==> src/rtl/c5_mult_pkg.sv <==
// rtl/c5_mult_pkg.sv - shared MULT_*/ALU_* function codes and multiplier state encodings
package c5_mult_pkg;

  localparam logic [3:0] MULT_NOTHING       = 4'd0;
  localparam logic [3:0] MULT_READ_LO       = 4'd1;
  localparam logic [3:0] MULT_READ_HI       = 4'd2;
  localparam logic [3:0] MULT_WRITE_LO      = 4'd3;
  localparam logic [3:0] MULT_WRITE_HI      = 4'd4;
  localparam logic [3:0] MULT_MULT          = 4'd5;
  localparam logic [3:0] MULT_SIGNED_MULT   = 4'd6;
  localparam logic [3:0] MULT_DIVIDE        = 4'd7;
  localparam logic [3:0] MULT_SIGNED_DIVIDE = 4'd8;

  localparam logic [3:0] ALU_NOTHING          = 4'd0;
  localparam logic [3:0] ALU_ADD              = 4'd1;
  localparam logic [3:0] ALU_SUBTRACT         = 4'd2;
  localparam logic [3:0] ALU_LESS_THAN        = 4'd3;
  localparam logic [3:0] ALU_LESS_THAN_SIGNED = 4'd4;
  localparam logic [3:0] ALU_OR               = 4'd5;
  localparam logic [3:0] ALU_AND              = 4'd6;
  localparam logic [3:0] ALU_XOR              = 4'd7;
  localparam logic [3:0] ALU_NOR              = 4'd8;

  typedef enum logic [1:0] {
    IDLE = 2'd0,
    CALC = 2'd1,
    FIX  = 2'd2
  } mult_state_t;

endpackage

==> src/rtl/c5_adder.sv <==
// rtl/c5_adder.sv - add/subtract with carry-out; for subtract, sum_o[WIDTH] set means no borrow
module c5_adder #(
  parameter int WIDTH = 33
) (
  input  logic [WIDTH-1:0] a_i,
  input  logic [WIDTH-1:0] b_i,
  input  logic             do_add_i,
  output logic [WIDTH:0]   sum_o
);

  logic [WIDTH:0] b_ext;

  assign b_ext = do_add_i ? {1'b0, b_i} : {1'b0, ~b_i};
  assign sum_o = {1'b0, a_i} + b_ext + {{WIDTH{1'b0}}, ~do_add_i};

endmodule

==> src/rtl/c5_mult.sv <==
// rtl/c5_mult.sv - iterative 32x32 multiply / restoring divide unit with HI/LO registers
module c5_mult
  import c5_mult_pkg::*;
#(
  parameter int WIDTH = 32
) (
  input  logic             I_clk,
  input  logic             I_reset,
  input  logic [WIDTH-1:0] I_a_in,
  input  logic [WIDTH-1:0] I_b_in,
  input  logic [3:0]       I_mult_func,
  output logic [WIDTH-1:0] O_c_mult,
  output logic             O_pause
);

  localparam int CW = $clog2(WIDTH) + 1;

  mult_state_t      state_q, state_d;
  logic [CW-1:0]    count_q, count_d;
  logic [WIDTH-1:0] hi_q, hi_d, lo_q, lo_d;
  logic [WIDTH-1:0] a_q, a_d, b_q, b_d;
  logic             div_q, div_d, neg_q, neg_d, neg_rem_q, neg_rem_d;

  logic [WIDTH:0]     add_a, add_b;
  logic [WIDTH+1:0]   add_sum;
  logic [2*WIDTH-1:0] prod_neg;
  logic               is_signed, is_div;

  // Divide feeds {remainder, next dividend bit}; multiply feeds HI plus the gated multiplicand.
  assign add_a = div_q ? {hi_q, a_q[WIDTH-1]} : {1'b0, hi_q};
  assign add_b = div_q ? {1'b0, b_q} : (b_q[0] ? {1'b0, a_q} : '0);

  c5_adder #(.WIDTH(WIDTH + 1)) u_adder (
    .a_i      (add_a),
    .b_i      (add_b),
    .do_add_i (~div_q),
    .sum_o    (add_sum)
  );

  assign prod_neg = -{hi_q, lo_q};

  always_comb begin
    state_d   = state_q;
    count_d   = count_q;
    hi_d      = hi_q;
    lo_d      = lo_q;
    a_d       = a_q;
    b_d       = b_q;
    div_d     = div_q;
    neg_d     = neg_q;
    neg_rem_d = neg_rem_q;
    is_signed = (I_mult_func == MULT_SIGNED_MULT) || (I_mult_func == MULT_SIGNED_DIVIDE);
    is_div    = (I_mult_func == MULT_DIVIDE) || (I_mult_func == MULT_SIGNED_DIVIDE);

    case (state_q)
      CALC: begin
        if (div_q) begin
          if (add_sum[WIDTH+1]) begin
            hi_d = add_sum[WIDTH-1:0];
            lo_d = {lo_q[WIDTH-2:0], 1'b1};
          end else begin
            hi_d = {hi_q[WIDTH-2:0], a_q[WIDTH-1]};
            lo_d = {lo_q[WIDTH-2:0], 1'b0};
          end
          a_d = {a_q[WIDTH-2:0], 1'b0};
        end else begin
          hi_d = add_sum[WIDTH:1];
          lo_d = {add_sum[0], lo_q[WIDTH-1:1]};
          b_d  = {1'b0, b_q[WIDTH-1:1]};
        end
        count_d = count_q - 1'b1;
        if (count_q == CW'(1)) state_d = FIX;
      end
      FIX: begin
        if (div_q) begin
          if (neg_q)     lo_d = -lo_q;
          if (neg_rem_q) hi_d = -hi_q;
        end else if (neg_q) begin
          {hi_d, lo_d} = prod_neg;
        end
        state_d = IDLE;
      end
      default: ;
    endcase

    // Writes and new operations take effect from any state, aborting work in flight.
    case (I_mult_func)
      MULT_WRITE_LO: begin
        lo_d    = I_a_in;
        state_d = IDLE;
      end
      MULT_WRITE_HI: begin
        hi_d    = I_a_in;
        state_d = IDLE;
      end
      MULT_MULT, MULT_SIGNED_MULT, MULT_DIVIDE, MULT_SIGNED_DIVIDE: begin
        a_d       = (is_signed && I_a_in[WIDTH-1]) ? -I_a_in : I_a_in;
        b_d       = (is_signed && I_b_in[WIDTH-1]) ? -I_b_in : I_b_in;
        neg_d     = is_signed && (I_a_in[WIDTH-1] ^ I_b_in[WIDTH-1]);
        neg_rem_d = is_signed && is_div && I_a_in[WIDTH-1];
        div_d     = is_div;
        hi_d      = '0;
        lo_d      = '0;
        count_d   = CW'(WIDTH);
        state_d   = CALC;
      end
      default: ;
    endcase
  end

  always_ff @(posedge I_clk) begin
    if (I_reset) begin
      state_q   <= IDLE;
      count_q   <= '0;
      hi_q      <= '0;
      lo_q      <= '0;
      a_q       <= '0;
      b_q       <= '0;
      div_q     <= 1'b0;
      neg_q     <= 1'b0;
      neg_rem_q <= 1'b0;
    end else begin
      state_q   <= state_d;
      count_q   <= count_d;
      hi_q      <= hi_d;
      lo_q      <= lo_d;
      a_q       <= a_d;
      b_q       <= b_d;
      div_q     <= div_d;
      neg_q     <= neg_d;
      neg_rem_q <= neg_rem_d;
    end
  end

  assign O_c_mult = (I_mult_func == MULT_READ_LO) ? lo_q :
                    (I_mult_func == MULT_READ_HI) ? hi_q : '0;
  assign O_pause  = ((I_mult_func == MULT_READ_LO) || (I_mult_func == MULT_READ_HI)) &&
                    (state_q != IDLE);

endmodule
==> config.mk <==
export PLATFORM = asap7
export DESIGN_NAME = c5_mult
export DESIGN_NICKNAME = d
export VERILOG_FILES = /design/src/rtl/c5_mult_pkg.sv /design/src/rtl/c5_adder.sv /design/src/rtl/c5_mult.sv
export SDC_FILE = /design/constraint.sdc
export NUM_CORES = 1
export LEC_CHECK = 0
export ABC_AREA = 1
export ABC_CLOCK_PERIOD_IN_PS = 340
export BUFFER_PORTS_ARGS = -buffer_cell BUFx3_ASAP7_75t_R
export CORE_UTILIZATION = 47
export CORNER = BC
export DETAILED_ROUTE_END_ITERATION = 7
export PLACE_DENSITY = 0.71
export SLEW_MARGIN = 15
export SYNTH_ARGS = -nofsm -noshare
export SYNTH_HDL_FRONTEND = slang
export SYNTH_SLANG_ARGS = --single-unit
==> constraint.sdc <==
# times in ps, capacitances in fF
create_clock -name I_clk -period 340 [get_ports I_clk]
set_input_delay 68 -clock I_clk [delete_from_list [all_inputs] [get_ports I_clk]]
set_output_delay 68 -clock I_clk [all_outputs]
set_load 2 [all_outputs]
==> asap7_excerpts/config.mk <==
# Excerpt of asap7/config.mk
# A value set with ?= is a default, which the design's own settings replace.
export DONT_USE_CELLS          = *x1p*_ASAP7* *xp*_ASAP7*
export DONT_USE_CELLS          += SDF* ICG*
export IO_PLACER_H             ?= M4
export IO_PLACER_V             ?= M5
export PLACE_DENSITY ?= 0.60
export MIN_ROUTING_LAYER       ?= M2
export MIN_CLK_ROUTING_LAYER   ?= M4
export MAX_ROUTING_LAYER       ?= M7
==> asap7_excerpts/tech.lef <==
# Excerpt of asap7/lef/asap7_tech_1x_201209.lef
LAYER M2
  TYPE ROUTING ;
  DIRECTION HORIZONTAL ;
  WIDTH 0.018 ;
  PITCH 0.045 0.036 ;
END M2
LAYER M3
  TYPE ROUTING ;
  DIRECTION VERTICAL ;
  PITCH 0.036 ;
  WIDTH 0.018 ;
END M3
LAYER M4
  TYPE ROUTING ;
  DIRECTION HORIZONTAL ;
  PITCH 0.048 ;
  WIDTH 0.024 ;
END M4
LAYER M5
  TYPE ROUTING ;
  DIRECTION VERTICAL ;
  PITCH 0.048 ;
  WIDTH 0.024 ;
END M5
LAYER M6
  TYPE ROUTING ;
  DIRECTION HORIZONTAL ;
  PITCH 0.064 ;
  WIDTH 0.032 ;
END M6
LAYER M7
  TYPE ROUTING ;
  DIRECTION VERTICAL ;
  PITCH 0.064 ;
  WIDTH 0.032 ;
  TYPE ROUTING ;
  DIRECTION VERTICAL ;
END M7
# Excerpt of asap7/lef/asap7sc7p5t_28_R_1x_220121a.lef
SITE asap7sc7p5t
  CLASS CORE ;
  SIZE 0.054 BY 0.270 ;
END asap7sc7p5t
==> asap7_excerpts/setRC.tcl <==
# Excerpt of asap7/setRC.tcl
# kohm/um and fF/um, for estimates until the routed wires are extracted.
set_layer_rc -layer M2 -resistance 4.62311E-02 -capacitance 1.84542E-01
set_layer_rc -layer M3 -resistance 3.63251E-02 -capacitance 1.53955E-01
set_layer_rc -layer M4 -resistance 2.03083E-02 -capacitance 1.89434E-01
set_layer_rc -layer M5 -resistance 1.93005E-02 -capacitance 1.71593E-01
set_layer_rc -layer M6 -resistance 1.18619E-02 -capacitance 1.76146E-01
set_layer_rc -layer M7 -resistance 1.25311E-02 -capacitance 1.47030E-01
set_wire_rc -signal -resistance 3.23151E-02 -capacitance 1.73323E-01
set_wire_rc -clock -resistance 5.13971E-02 -capacitance 1.44549E-01
==> asap7_excerpts/cells.lib <==
/* Excerpt of the cell library that the flow read, with its values unchanged. Cells: for some kinds
   of gate, the type with the most total area after synthesis (run 1). Some cells of the worst setup
   path after synthesis (run 1) are included. Some of that path's arcs have their delay table, in
   full. Where several tables fit an arc's edges, the slowest sets its delay; tables that set no
   delay on this path are left out. Units and nominal conditions, the same in each file, are given
   once. Other cells, attributes and tables are omitted. */
/* asap7/lib/NLDM/asap7sc7p5t_AO_RVT_FF_nldm_211120.lib.gz */
library (asap7sc7p5t_AO_RVT_FF_nldm_211120) {
  delay_model : table_lookup;
  capacitive_load_unit (1,ff);
  leakage_power_unit : "1pW";
  time_unit : "1ps";
  voltage_unit : "1V";
  input_threshold_pct_fall : 50;
  input_threshold_pct_rise : 50;
  nom_temperature : 0;
  nom_voltage : 0.77;
  output_threshold_pct_fall : 50;
  output_threshold_pct_rise : 50;
  slew_lower_threshold_pct_fall : 10;
  slew_lower_threshold_pct_rise : 10;
  slew_upper_threshold_pct_fall : 90;
  slew_upper_threshold_pct_rise : 90;
  operating_conditions (PVT_0P77V_0C) {
    process : 1;
    temperature : 0;
    voltage : 0.77;
  }
  lu_table_template (delay_template_7x7_x1) {
    variable_1 : input_net_transition;
    variable_2 : total_output_net_capacitance;
  }
  cell (AO21x1_ASAP7_75t_R) {
    area : 0.08748;
    leakage_power () {
      value : 82.0151;
    }
    pin (Y) {
      direction : output;
      function : "(A1 * A2) + (B)";
      max_capacitance : 46.08;
    }
    pin (A1) {
      direction : input;
      capacitance : 0.620008;
    }
    pin (A2) {
      direction : input;
      capacitance : 0.634173;
    }
    pin (B) {
      direction : input;
      capacitance : 0.634463;
    }
  }
  cell (AOI21x1_ASAP7_75t_R) {
    area : 0.11664;
    pin (Y) {
      direction : output;
      function : "(!A1 * !B) + (!A2 * !B)";
      max_capacitance : 23.04;
      timing () {
        related_pin : "B";
        timing_sense : negative_unate;
        timing_type : combinational;
        when : "(A1 * !A2)";
        cell_rise (delay_template_7x7_x1) {
          index_1 ("5, 10, 20, 40, 80, 160, 320");
          index_2 ("0.36, 0.72, 1.44, 2.88, 5.76, 11.52, 23.04");
          values ( \
            "6.58224, 7.57425, 9.47029, 13.229, 20.5693, 35.1955, 64.3612", \
            "8.05003, 9.04459, 10.9626, 14.6989, 22.0752, 36.696, 65.8836", \
            "10.1169, 11.4443, 13.8547, 17.8818, 25.2913, 39.8242, 68.9943", \
            "12.9424, 14.6526, 17.8209, 23.0963, 31.6689, 46.3363, 75.462", \
            "16.785, 19.029, 23.0274, 29.9133, 41.2563, 59.0409, 88.1461", \
            "22.3696, 25.2988, 30.3598, 39.3327, 54.1722, 77.5126, 113.554", \
            "30.5717, 34.2711, 40.972, 52.4448, 71.599, 102.22, 149.492" \
          );
        }
      }
    }
    pin (A1) {
      direction : input;
      capacitance : 1.23979;
    }
    pin (A2) {
      direction : input;
      capacitance : 1.08977;
    }
    pin (B) {
      direction : input;
      capacitance : 1.24162;
    }
  }
}
/* asap7/lib/NLDM/asap7sc7p5t_OA_RVT_FF_nldm_211120.lib.gz */
library (asap7sc7p5t_OA_RVT_FF_nldm_211120) {
  cell (OAI21x1_ASAP7_75t_R) {
    area : 0.11664;
    leakage_power () {
      value : 91.5746;
    }
    pin (Y) {
      direction : output;
      function : "(!A1 * !A2) + (!B)";
      max_capacitance : 46.08;
    }
    pin (A1) {
      direction : input;
      capacitance : 1.23921;
    }
    pin (A2) {
      direction : input;
      capacitance : 1.07892;
    }
    pin (B) {
      direction : input;
      capacitance : 1.37889;
    }
  }
}
/* asap7/lib/NLDM/asap7sc7p5t_SIMPLE_RVT_FF_nldm_211120.lib.gz */
library (asap7sc7p5t_SIMPLE_RVT_FF_nldm_250407) {
  lu_table_template (delay_template_7x7) {
    variable_1 : input_net_transition;
    variable_2 : total_output_net_capacitance;
  }
  cell (NAND2x1_ASAP7_75t_R) {
    area : 0.08748;
    cell_leakage_power : 73.0228;
    leakage_power () {
      value : 73.0228;
    }
    pin (Y) {
      direction : output;
      function : "(!A) + (!B)";
      max_capacitance : 46.08;
      timing () {
        related_pin : "B";
        timing_sense : negative_unate;
        timing_type : combinational;
        cell_fall (delay_template_7x7) {
          index_1 ("5, 10, 20, 40, 80, 160, 320");
          index_2 ("0.72, 1.44, 2.88, 5.76, 11.52, 23.04, 46.08");
          values ( \
            "5.07962, 6.60964, 9.56679, 15.401, 26.994, 50.1675, 96.4414", \
            "6.2146, 8.04685, 11.0664, 16.9149, 28.5445, 51.6913, 98.0291", \
            "7.52647, 9.95867, 13.8238, 19.9753, 31.6101, 54.7895, 101.113", \
            "9.01385, 12.2779, 17.3905, 25.3686, 37.7962, 60.9974, 107.375", \
            "10.4924, 14.7092, 21.5665, 32.2384, 48.427, 73.4517, 119.847", \
            "11.2839, 16.9624, 26.0131, 40.2937, 61.8858, 94.5008, 144.766", \
            "10.0819, 17.6799, 29.8127, 48.5209, 77.6413, 121.129, 186.739" \
          );
        }
      }
    }
    pin (A) {
      direction : input;
      capacitance : 1.07898;
    }
    pin (B) {
      direction : input;
      capacitance : 1.08055;
    }
  }
}
/* asap7/lib/NLDM/asap7sc7p5t_SEQ_RVT_FF_nldm_220123.lib */
library (asap7sc7p5t_SEQ_RVT_FF_nldm_220123) {
  cell (DFFHQNx1_ASAP7_75t_R) {
    area : 0.2916;
    leakage_power () {
      value : 150.698;
    }
    pin (QN) {
      direction : output;
      function : "IQN";
      max_capacitance : 46.08;
    }
    pin (CLK) {
      direction : input;
      capacitance : 0.52201;
    }
    pin (D) {
      direction : input;
      capacitance : 0.62135;
    }
    ff (IQN,IQNN) {
      clocked_on : "CLK";
      next_state : "!D";
    }
  }
}
* Cells and area after synthesis (run 1), for the excerpt's cell types
** Cells by type
- DFFHQNx1 :: number 139, area 40.532 µm²
- NAND2x1 :: number 335, area 29.306 µm²
- OAI21x1 :: number 237, area 27.644 µm²
- AO21x1 :: number 252, area 22.045 µm²
- AOI21x1 :: number 185, area 21.578 µm²
- other types (36) :: number 1326, area 124.732 µm²
- total :: number 2474, area 265.837 µm²

* Worst setup path after synthesis (run 1), arc by arc
No wires, ideal clock.
** Launch
- Path kind :: register -> register
- Launch clock arrival :: 0.0 ps
** Arcs
- DFFHQNx1 :: timing arc CLK to QN, transitions rise to fall, input transition 0.0 ps, load capacitance 2.60 fF, arc delay 38.9 ps, arrival at the output 38.9 ps
- BUFx12f :: timing arc A to Y, transitions fall to fall, input transition 23.3 ps, load capacitance 14.84 fF, arc delay 20.2 ps, arrival at the output 59.1 ps
- INVx5 :: timing arc A to Y, transitions fall to rise, input transition 11.4 ps, load capacitance 5.02 fF, arc delay 7.7 ps, arrival at the output 66.9 ps
- BUFx12f :: timing arc A to Y, transitions rise to rise, input transition 9.3 ps, load capacitance 12.19 fF, arc delay 15.1 ps, arrival at the output 82.0 ps
- BUFx6f :: timing arc A to Y, transitions rise to rise, input transition 10.8 ps, load capacitance 8.53 fF, arc delay 16.1 ps, arrival at the output 98.0 ps
- NAND2x1 :: timing arc B to Y, transitions rise to fall, input transition 11.9 ps, load capacitance 2.04 fF, arc delay 9.7 ps, arrival at the output 107.8 ps
- NAND2x2 :: timing arc A to Y, transitions fall to rise, input transition 13.1 ps, load capacitance 3.10 fF, arc delay 12.7 ps, arrival at the output 120.5 ps
- NOR2x1 :: timing arc B to Y, transitions rise to fall, input transition 15.5 ps, load capacitance 1.24 fF, arc delay 9.7 ps, arrival at the output 130.2 ps
- AOI21x1 :: timing arc B to Y, transitions fall to rise, input transition 14.4 ps, load capacitance 3.86 fF, arc delay 18.6 ps, arrival at the output 148.8 ps
- INVx2 :: timing arc A to Y, transitions rise to fall, input transition 28.3 ps, load capacitance 5.41 fF, arc delay 15.3 ps, arrival at the output 164.1 ps
- FAx1 :: timing arc CI to CON, transitions fall to rise, input transition 19.2 ps, load capacitance 4.28 fF, arc delay 36.6 ps, arrival at the output 200.7 ps
- OAI21x1 :: timing arc A1 to Y, transitions rise to fall, input transition 65.0 ps, load capacitance 3.50 fF, arc delay 19.3 ps, arrival at the output 220.0 ps
- NAND3x1 :: timing arc A to Y, transitions fall to rise, input transition 26.9 ps, load capacitance 1.91 fF, arc delay 16.9 ps, arrival at the output 236.9 ps
- INVx1 :: timing arc A to Y, transitions rise to fall, input transition 21.9 ps, load capacitance 3.26 fF, arc delay 15.7 ps, arrival at the output 252.6 ps
- OAI21x1 :: timing arc A2 to Y, transitions fall to rise, input transition 20.3 ps, load capacitance 1.70 fF, arc delay 13.6 ps, arrival at the output 266.2 ps
- NAND2x1 :: timing arc B to Y, transitions rise to fall, input transition 19.5 ps, load capacitance 1.00 fF, arc delay 8.4 ps, arrival at the output 274.6 ps
- XOR2x2 :: timing arc A to Y, transitions fall to rise, input transition 10.7 ps, load capacitance 1.72 fF, arc delay 25.7 ps, arrival at the output 300.2 ps
- NOR2x1 :: timing arc B to Y, transitions rise to fall, input transition 9.9 ps, load capacitance 1.10 fF, arc delay 8.1 ps, arrival at the output 308.4 ps
- NOR2x1 :: timing arc B to Y, transitions fall to rise, input transition 12.5 ps, load capacitance 1.08 fF, arc delay 8.9 ps, arrival at the output 317.3 ps
- OAI21x1 :: timing arc A2 to Y, transitions rise to fall, input transition 11.4 ps, load capacitance 1.09 fF, arc delay 8.1 ps, arrival at the output 325.3 ps
- AOI21x1 :: timing arc A2 to Y, transitions fall to rise, input transition 11.4 ps, load capacitance 0.62 fF, arc delay 8.7 ps, arrival at the output 334.1 ps
** At the end point
- Arrival :: 334.1 ps
- Required time :: 324.6 ps
- Path slack :: -9.4 ps

==> results of run 1 <==
[cell usage after synthesis]
library cell	instances	area share, %
AO221x1	1	0.055
AO21x1	252	8.3
BUFx4	1	0.038
INVx2	5	0.11
BUFx4f	3	0.13
OR2x2	2	0.066
NAND3x1	26	1.6
BUFx2	120	3.3
OR4x1	13	0.50
NOR2x1	185	6.1
AND4x1	13	0.50
AND3x1	62	2.0
XNOR2x2	30	1.8
AOI21x1	185	8.1
OA31x2	1	0.082
NOR3x1	12	0.72
BUFx5	2	0.088
AND5x1	1	0.044
DFFHQNx1	139	15
NAND3x2	2	0.22
AOI221x1	10	0.77
BUFx12f	6	0.59
AO22x1	2	0.099
BUFx6f	11	0.60
OA211x2	5	0.22
AO32x1	35	1.5
OA21x2	211	8.1
OR3x1	1	0.033
NAND2x1	335	11
XOR2x2	127	7.7
OR5x1	3	0.13
INVx1	322	5.3
NOR2x2	9	0.49
AOI211x1	8	0.53
AOI22x1	1	0.055
NAND2x2	11	0.60
INVx5	1	0.038
FAx1	1	0.077
BUFx3	5	0.16
OAI21x1	237	10
AND2x2	78	2.6
[flip-flops by register name, summed over array words and instances, names as in the netlist]
register	cells
neg_rem_q	1
lo_q	32
b_q	32
hi_q	32
neg_q	1
div_q	1
a_q	32
state_q	2
count_q	6
[final timing paths]
| path | endpoint | slack [ps] |
|---|---|---|
| worst min register to register | neg_q$_SDFFE_PP0P_ | 47 |
| worst min-delay path | state_q[0]$_SDFFE_PP0P_ | 24 |
| worst max register to register | hi_q[0]$_SDFFE_PP0P_ | -19 |
| worst max-delay path | hi_q[0]$_SDFFE_PP0P_ | -19 |
[routing by layer]
layer,vias up,GRT usage [%]
M2,12600,31.3
M1,8829,-
M6,4,0.00934
M7,-,0.226
M4,164,4.36
M3,1771,28.1
M5,4,2.78
[layout make-up]
class                           instances  area [um2]
Sequential cell                       139        40.6
Tap cell                              174        5.07
Timing Repair Buffer                  455        44.4
Multi-Input combinational cell       1859         199
Clock inverter                         10        1.94
Clock buffer                           22        6.60
Fill cell                            2920         244
Inverter                              328        14.6
[metrics by stage]
step / instances / instance area, um2 / TNS [ps] / power, uW / setup slack, ps
6_report: 2987 / 313 / -455 / 3350 / -19.0
5_1_grt: 2987 / 313 / -667 / 3430 / -25.0
4_1_cts: 2982 / 311 / -209 / 3330 / -9.64
3_5_place_dp: 2918 / 297 / -251 / 2380 / -14.4
3_3_place_gp: 2918 / 297 / -173 / 2360 / -11.1
2_1_floorplan: 2474 / 266 / -9.33 / 2020 / -6.23
[power by group]
group	switching, uW	total [uW]	internal [uW]	leakage (uW)
combinational	870	1640	773	0.201
sequential	69.6	778	709	0.0226
clock	348	933	584	0.00754
[worst register-to-register path: stages (launching register included)]
cell,delay (ps)
DFFHQNx3,52
BUFx6f,18
BUFx24,19
BUFx12f,26
OAI21x1,9
NAND2x1,18
XOR2x2,36
NAND2x2,11
NOR2x2,12
NAND2x2,11
BUFx6f,15
OAI21x1,10
AOI21x1,13
NAND2x2,25
BUFx6f,25
BUFx3,18
AOI21x1,7
OAI21x1,11
NAND2x1,8
AOI21x1,9
[cell usage in the layout, fill, tap and decap left out, drive strengths merged]
cell type,count
CKINVDC,4
NAND2,346
NOR2,194
AND3,62
XNOR2,30
AO22,2
DFFHQN,139
AO221,1
NOR3,12
AND2,78
OA31,1
AOI22,1
OR3,1
NAND3,28
AO21,252
BUF,477
AOI221,10
XOR2,127
AO32,35
INV,334
OR5,3
AOI211,8
FA,1
AND4,13
OR4,13
OA211,5
AOI21,185
OA21,211
OR2,2
OAI21,237
AND5,1
[logic make-up (layout without fill, tap and decap cells)]
| group | Yosys count | in the layout |
|---|---|---|
| compound gates | 948 | 948 |
| simple gates | 753 | 753 |
| buf+inv | 476 | 815 |
| xor+xnor | 157 | 157 |
| flops | 139 | 139 |
| fa+ha+maj | 1 | 1 |
[timing repair]
item / 4_1_cts / 5_1_grt
gates cloned: 7 / 2
setup endpoints to repair: 30 / 33
pin swaps: 21 / 44
gates resized for setup: 36 / 19
setup buffers: 25 / 3
==> results.json, run 1 <==
{
  "finalCriticalPeriod_ps": 359,
  "detail-route-antenna-nets": 0,
  "slowest_delay_ps": 52,
  "slowest_stage": "DFFHQNx3",
  "synth.avg_cell_area_um2": 0.107,
  "root_buffer": "BUFx8",
  "first_iter_violations": 489,
  "synthXorXnorAreaFrac_pct": 9.47,
  "grt_pass1_wl_mm": 11.5,
  "slew_headroom_pct": 4.15,
  "slew_viol_final": 0,
  "hold_class": "in2reg",
  "io_pins": 103,
  "fin_skew_ps": 8.16,
  "routedWlPerCell_um": 2.58,
  "hpwl_mm": 6.15,
  "cp_data_required_time_ps": 394,
  "ys_seq_area_share_pct": 15.2,
  "drc_errors": 0,
  "outcome": "complete, but fails checks",
  "synth_comb_area_leader": "compound AO/OA/AOI/OAI gates",
  "arrival_ps": 413,
  "cts_tree": "done",
  "worstReg2RegStart": "div_q$_SDFFE_PP0P_",
  "synth_nets": 2545,
  "path_class": "reg2reg",
  "start_kind": "flop",
  "clock_sinks": 139,
  "path_cells": "BUFx6f > BUFx24 > BUFx12f > OAI21x1 > NAND2x1 > XOR2x2 > NAND2x2 > NOR2x2 > NAND2x2 > BUFx6f > OAI21x1 > AOI21x1 > NAND2x2 > BUFx6f > BUFx3 > AOI21x1 > OAI21x1 > NAND2x1 > AOI21x1",
  "area_delta_synth_final_pct": 17.6,
  "top_layer": "M7",
  "fin_nets": 2871,
  "fp.dieW_um": 25.8,
  "violations": "setup timing",
  "postLayoutCoreUtil_pct": 56.2,
  "ys_types": 41,
  "p_leak_uw": 0.231,
  "crit_fanout": 8,
  "syn_area_um2": 266,
  "end_kind": "flop",
  "wirelength_mm": 7.71,
  "grt-ovfl-total": 0,
  "p_per_area_nw_per_um2": 10700,
  "first_global_vias": 20700,
  "wl_m3_mm": 3.81,
  "hold_viol_final": 0,
  "grt_usage_pct": 13.8,
  "synthAdderAreaFrac_pct": 0.0768,
  "path_buf_inv": 6,
  "setup_viol_count_final": 33,
  "rsz0062_at_grt": "yes",
  "reg2reg_depth": 19,
  "synth_seq_cells": 139,
  "worstHoldStart": "I_reset",
  "drive_above_1_share_pct": 35.8,
  "grt_max_degree": 75,
  "portBuffers": 102,
  "crit_family": "buffers and inverters",
  "crit_cells": 19,
  "core_um2": 557,
  "min_path_cells": 2,
  "clk_latency_ps": 64,
  "ir_drop_mv": 4.60,
  "viasPerCell": 7.81,
  "gp_congestion": 0.670,
  "clock.fmax_mhz": 2790,
  "drtPass1Iterations": 5,
  "synth_compound_area_share_pct": 38.2,
  "yosysWarnings": 1,
  "ctsHoldBuffers": 0,
  "setup_ws_ps": -19.0,
  "vias": 23300,
  "synthCells": 2474,
  "diodes": 0,
  "dr_wl_m4_mm": 1.01,
  "clk_pin_slew_ps": 12,
  "period_share_pct": 106,
  "cap_violations": 0,
  "clockBufferDepth": 2,
  "worst_pin_slew_ps": 307,
  "hold_ws_ps": 24.1,
  "dieArea_um2": 665,
  "synth-simple-area-share_pct": 26.6,
  "crit_start": "div_q$_SDFFE_PP0P_",
  "die_h_um": 25.8,
  "fp-row-count": 87,
  "numCtsBuffers": 17,
  "start_util_pct": 47.7,
  "wl_m2_mm": 2.68,
  "htreeDepth": 4
}
Power figures use the tool's default switching activity.
==> run 2, diff against run 1 <==
--- a/config.mk
+++ b/config.mk
@@ -6,12 +6,12 @@
 export NUM_CORES = 1
 export LEC_CHECK = 0
 export ABC_AREA = 1
-export ABC_CLOCK_PERIOD_IN_PS = 340
+export ABC_CLOCK_PERIOD_IN_PS = 455
 export BUFFER_PORTS_ARGS = -buffer_cell BUFx3_ASAP7_75t_R
 export CORE_UTILIZATION = 47
 export CORNER = BC
 export DETAILED_ROUTE_END_ITERATION = 7
-export PLACE_DENSITY = 0.71
+export PLACE_DENSITY = 0.69
 export SLEW_MARGIN = 15
 export SYNTH_ARGS = -nofsm -noshare
 export SYNTH_HDL_FRONTEND = slang
==> constraint.sdc (replaced) <==
# times in ps, capacitances in fF
create_clock -name I_clk -period 455 [get_ports I_clk]
set_input_delay 91 -clock I_clk [delete_from_list [all_inputs] [get_ports I_clk]]
set_output_delay 91 -clock I_clk [all_outputs]
set_load 2 [all_outputs]
==> results.json, run 2 (synthesis gave the netlist of run 1 again) <==
{
  "diodes": 0,
  "crit_fanout": 32,
  "nFillCells": 2964,
  "outcome": "completed",
  "cap_violations": 0,
  "vias": 22000,
  "hold_class": "reg2reg",
  "min_path_cells": 2,
  "path_class": "reg2reg",
  "dp_slack_ps": 48.6,
  "first_global_vias": 19300,
  "hold_viol_final": 0,
  "detail-route-antenna-nets": 0,
  "cts-resized-gates": 0,
  "grt_usage_pct": 13.4,
  "grt_pass1_wl_mm": 11.0,
  "ir_drop_mv": 3.99,
  "clock.fmax_mhz": 2330,
  "fin_skew_ps": 15.0,
  "finalNonFillerCells": 2668,
  "die_h_um": 25.8,
  "drive_above_1_share_pct": 26.2,
  "cp_data_required_time_ps": 500,
  "arrival_ps": 474,
  "clock_sinks": 139,
  "clk_latency_ps": 66,
  "drc_errors": 0,
  "fin_setup_tns_ps": 0,
  "start_kind": "flop",
  "multi_input_area_um2": 198,
  "clockBufferDepth": 2,
  "htreeDepth": 4,
  "slew_viol_final": 0,
  "dpl_cell_area_um2": 270,
  "cts_post_setup_buffers_inserted": 0,
  "viasPerCell": 8.25,
  "layout.cells.most_common_list": "335 x NAND2x1, 321 x INVx1, 252 x AO21x1, 237 x OAI21x1, 211 x OA21x2",
  "setup_viol_count_final": 0,
  "final_common_cell": "NAND2x1",
  "hpwl_mm": 6.01,
  "routedWlPerCell_um": 2.82,
  "period_share_pct": 94.3,
  "gp_congestion": 0.659,
  "worst_pin_slew_ps": 218,
  "slew_headroom_pct": 31.8,
  "finalCriticalPeriod_ps": 429,
  "rsz0062_at_grt": "no",
  "fin_area_um2": 279,
  "portBuffers": 102,
  "dieArea_um2": 665,
  "seq_area_um2": 40.6,
  "io_pins": 103,
  "setup_ws_ps": 26.1,
  "root_buffer": "BUFx8",
  "reg2reg_depth": 15,
  "fp-row-count": 87,
  "core_um2": 557,
  "grt_max_degree": 75,
  "dp_cells": 2636,
  "numCtsBuffers": 17,
  "wirelength_mm": 7.52,
  "clk_pin_slew_ps": 11,
  "fp.dieW_um": 25.8,
  "cts_tree": "done",
  "first_iter_violations": 373,
  "grt-ovfl-total": 0,
  "p_per_area_nw_per_um2": 8400,
  "drtPass1Iterations": 7,
  "area_delta_synth_final_pct": 4.81,
  "ctsHoldBuffers": 0,
  "start_util_pct": 47.7,
  "fin_nets": 2552,
  "p_leak_uw": 0.186,
  "end_kind": "flop"
}
==> run 2: changes by cell type in the layout (fill, tap and decap cells not counted), sizes merged <==
| cell | before | now |
|---|---|---|
| CKINVDC | 4 | 3 |
| INV | 334 | 335 |
| BUF | 477 | 158 |
==> run 2: final timing paths <==
path	from	end	slack (ps)
min	neg_q$_SDFFE_PP0P_	neg_q$_SDFFE_PP0P_	45
max reg2reg	div_q$_SDFFE_PP0P_	hi_q[6]$_SDFFE_PP0P_	26
min reg2reg	neg_q$_SDFFE_PP0P_	neg_q$_SDFFE_PP0P_	45
max	div_q$_SDFFE_PP0P_	hi_q[6]$_SDFFE_PP0P_	26
==> run 2: final cells by class <==
cell class	instances	area share [%]
inverters	328	5.20
flip-flops and latches	139	14.6
repair buffers	136	4.44
clock buffers	22	2.37
well taps	174	1.82
multi-input cells	1859	71.0
clock inverters	10	0.607
==> run 2: per-stage QoR <==
step	power, uW	util (%)	hold slack [ps]
after floorplan	1510	-	42.3
after global placement	1630	48.5	44.2
after detailed placement	1640	48.5	44.2
after CTS	2330	50.0	44.7
after global routing	2390	50.0	46.6
final	2340	50.0	45.2
==> run 2: where the power goes <==
group,internal [uW],switching [uW],leakage [uW]
sequential,529,61.9,0.0226
clock,439,259,0.00754
combinational,449,600,0.156
total,1420,922,0.186
==> run 2: critical path, stage by stage (launching register included) <==
cell and delay (ps):
DFFHQNx3 59, BUFx6f 23, NOR2x1 30, AOI21x1 25
XOR2x2 33, NAND2x1 18, NOR2x1 23, NAND2x2 20
NOR2x2 17, AOI21x1 25, NAND2x2 28, BUFx6f 24
AO21x1 21, AOI21x1 11, OAI21x1 9, AOI21x1 10
==> run 2: metal layers <==
| layer | share of wire [%] | vias up | track usage [%] | wire length, um |
|---|---|---|---|---|
| M7 | 0.053 | - | 0.0668 | 4 |
| M6 | 0.013 | 2 | 0 | 1 |
| M5 | 3.3 | 4 | 3.35 | 245 |
| M4 | 13 | 183 | 4.11 | 941 |
| M3 | 49 | 1570 | 27.4 | 3720 |
| M2 | 35 | 12100 | 30.1 | 2610 |
| M1 | - | 8191 | - | - |
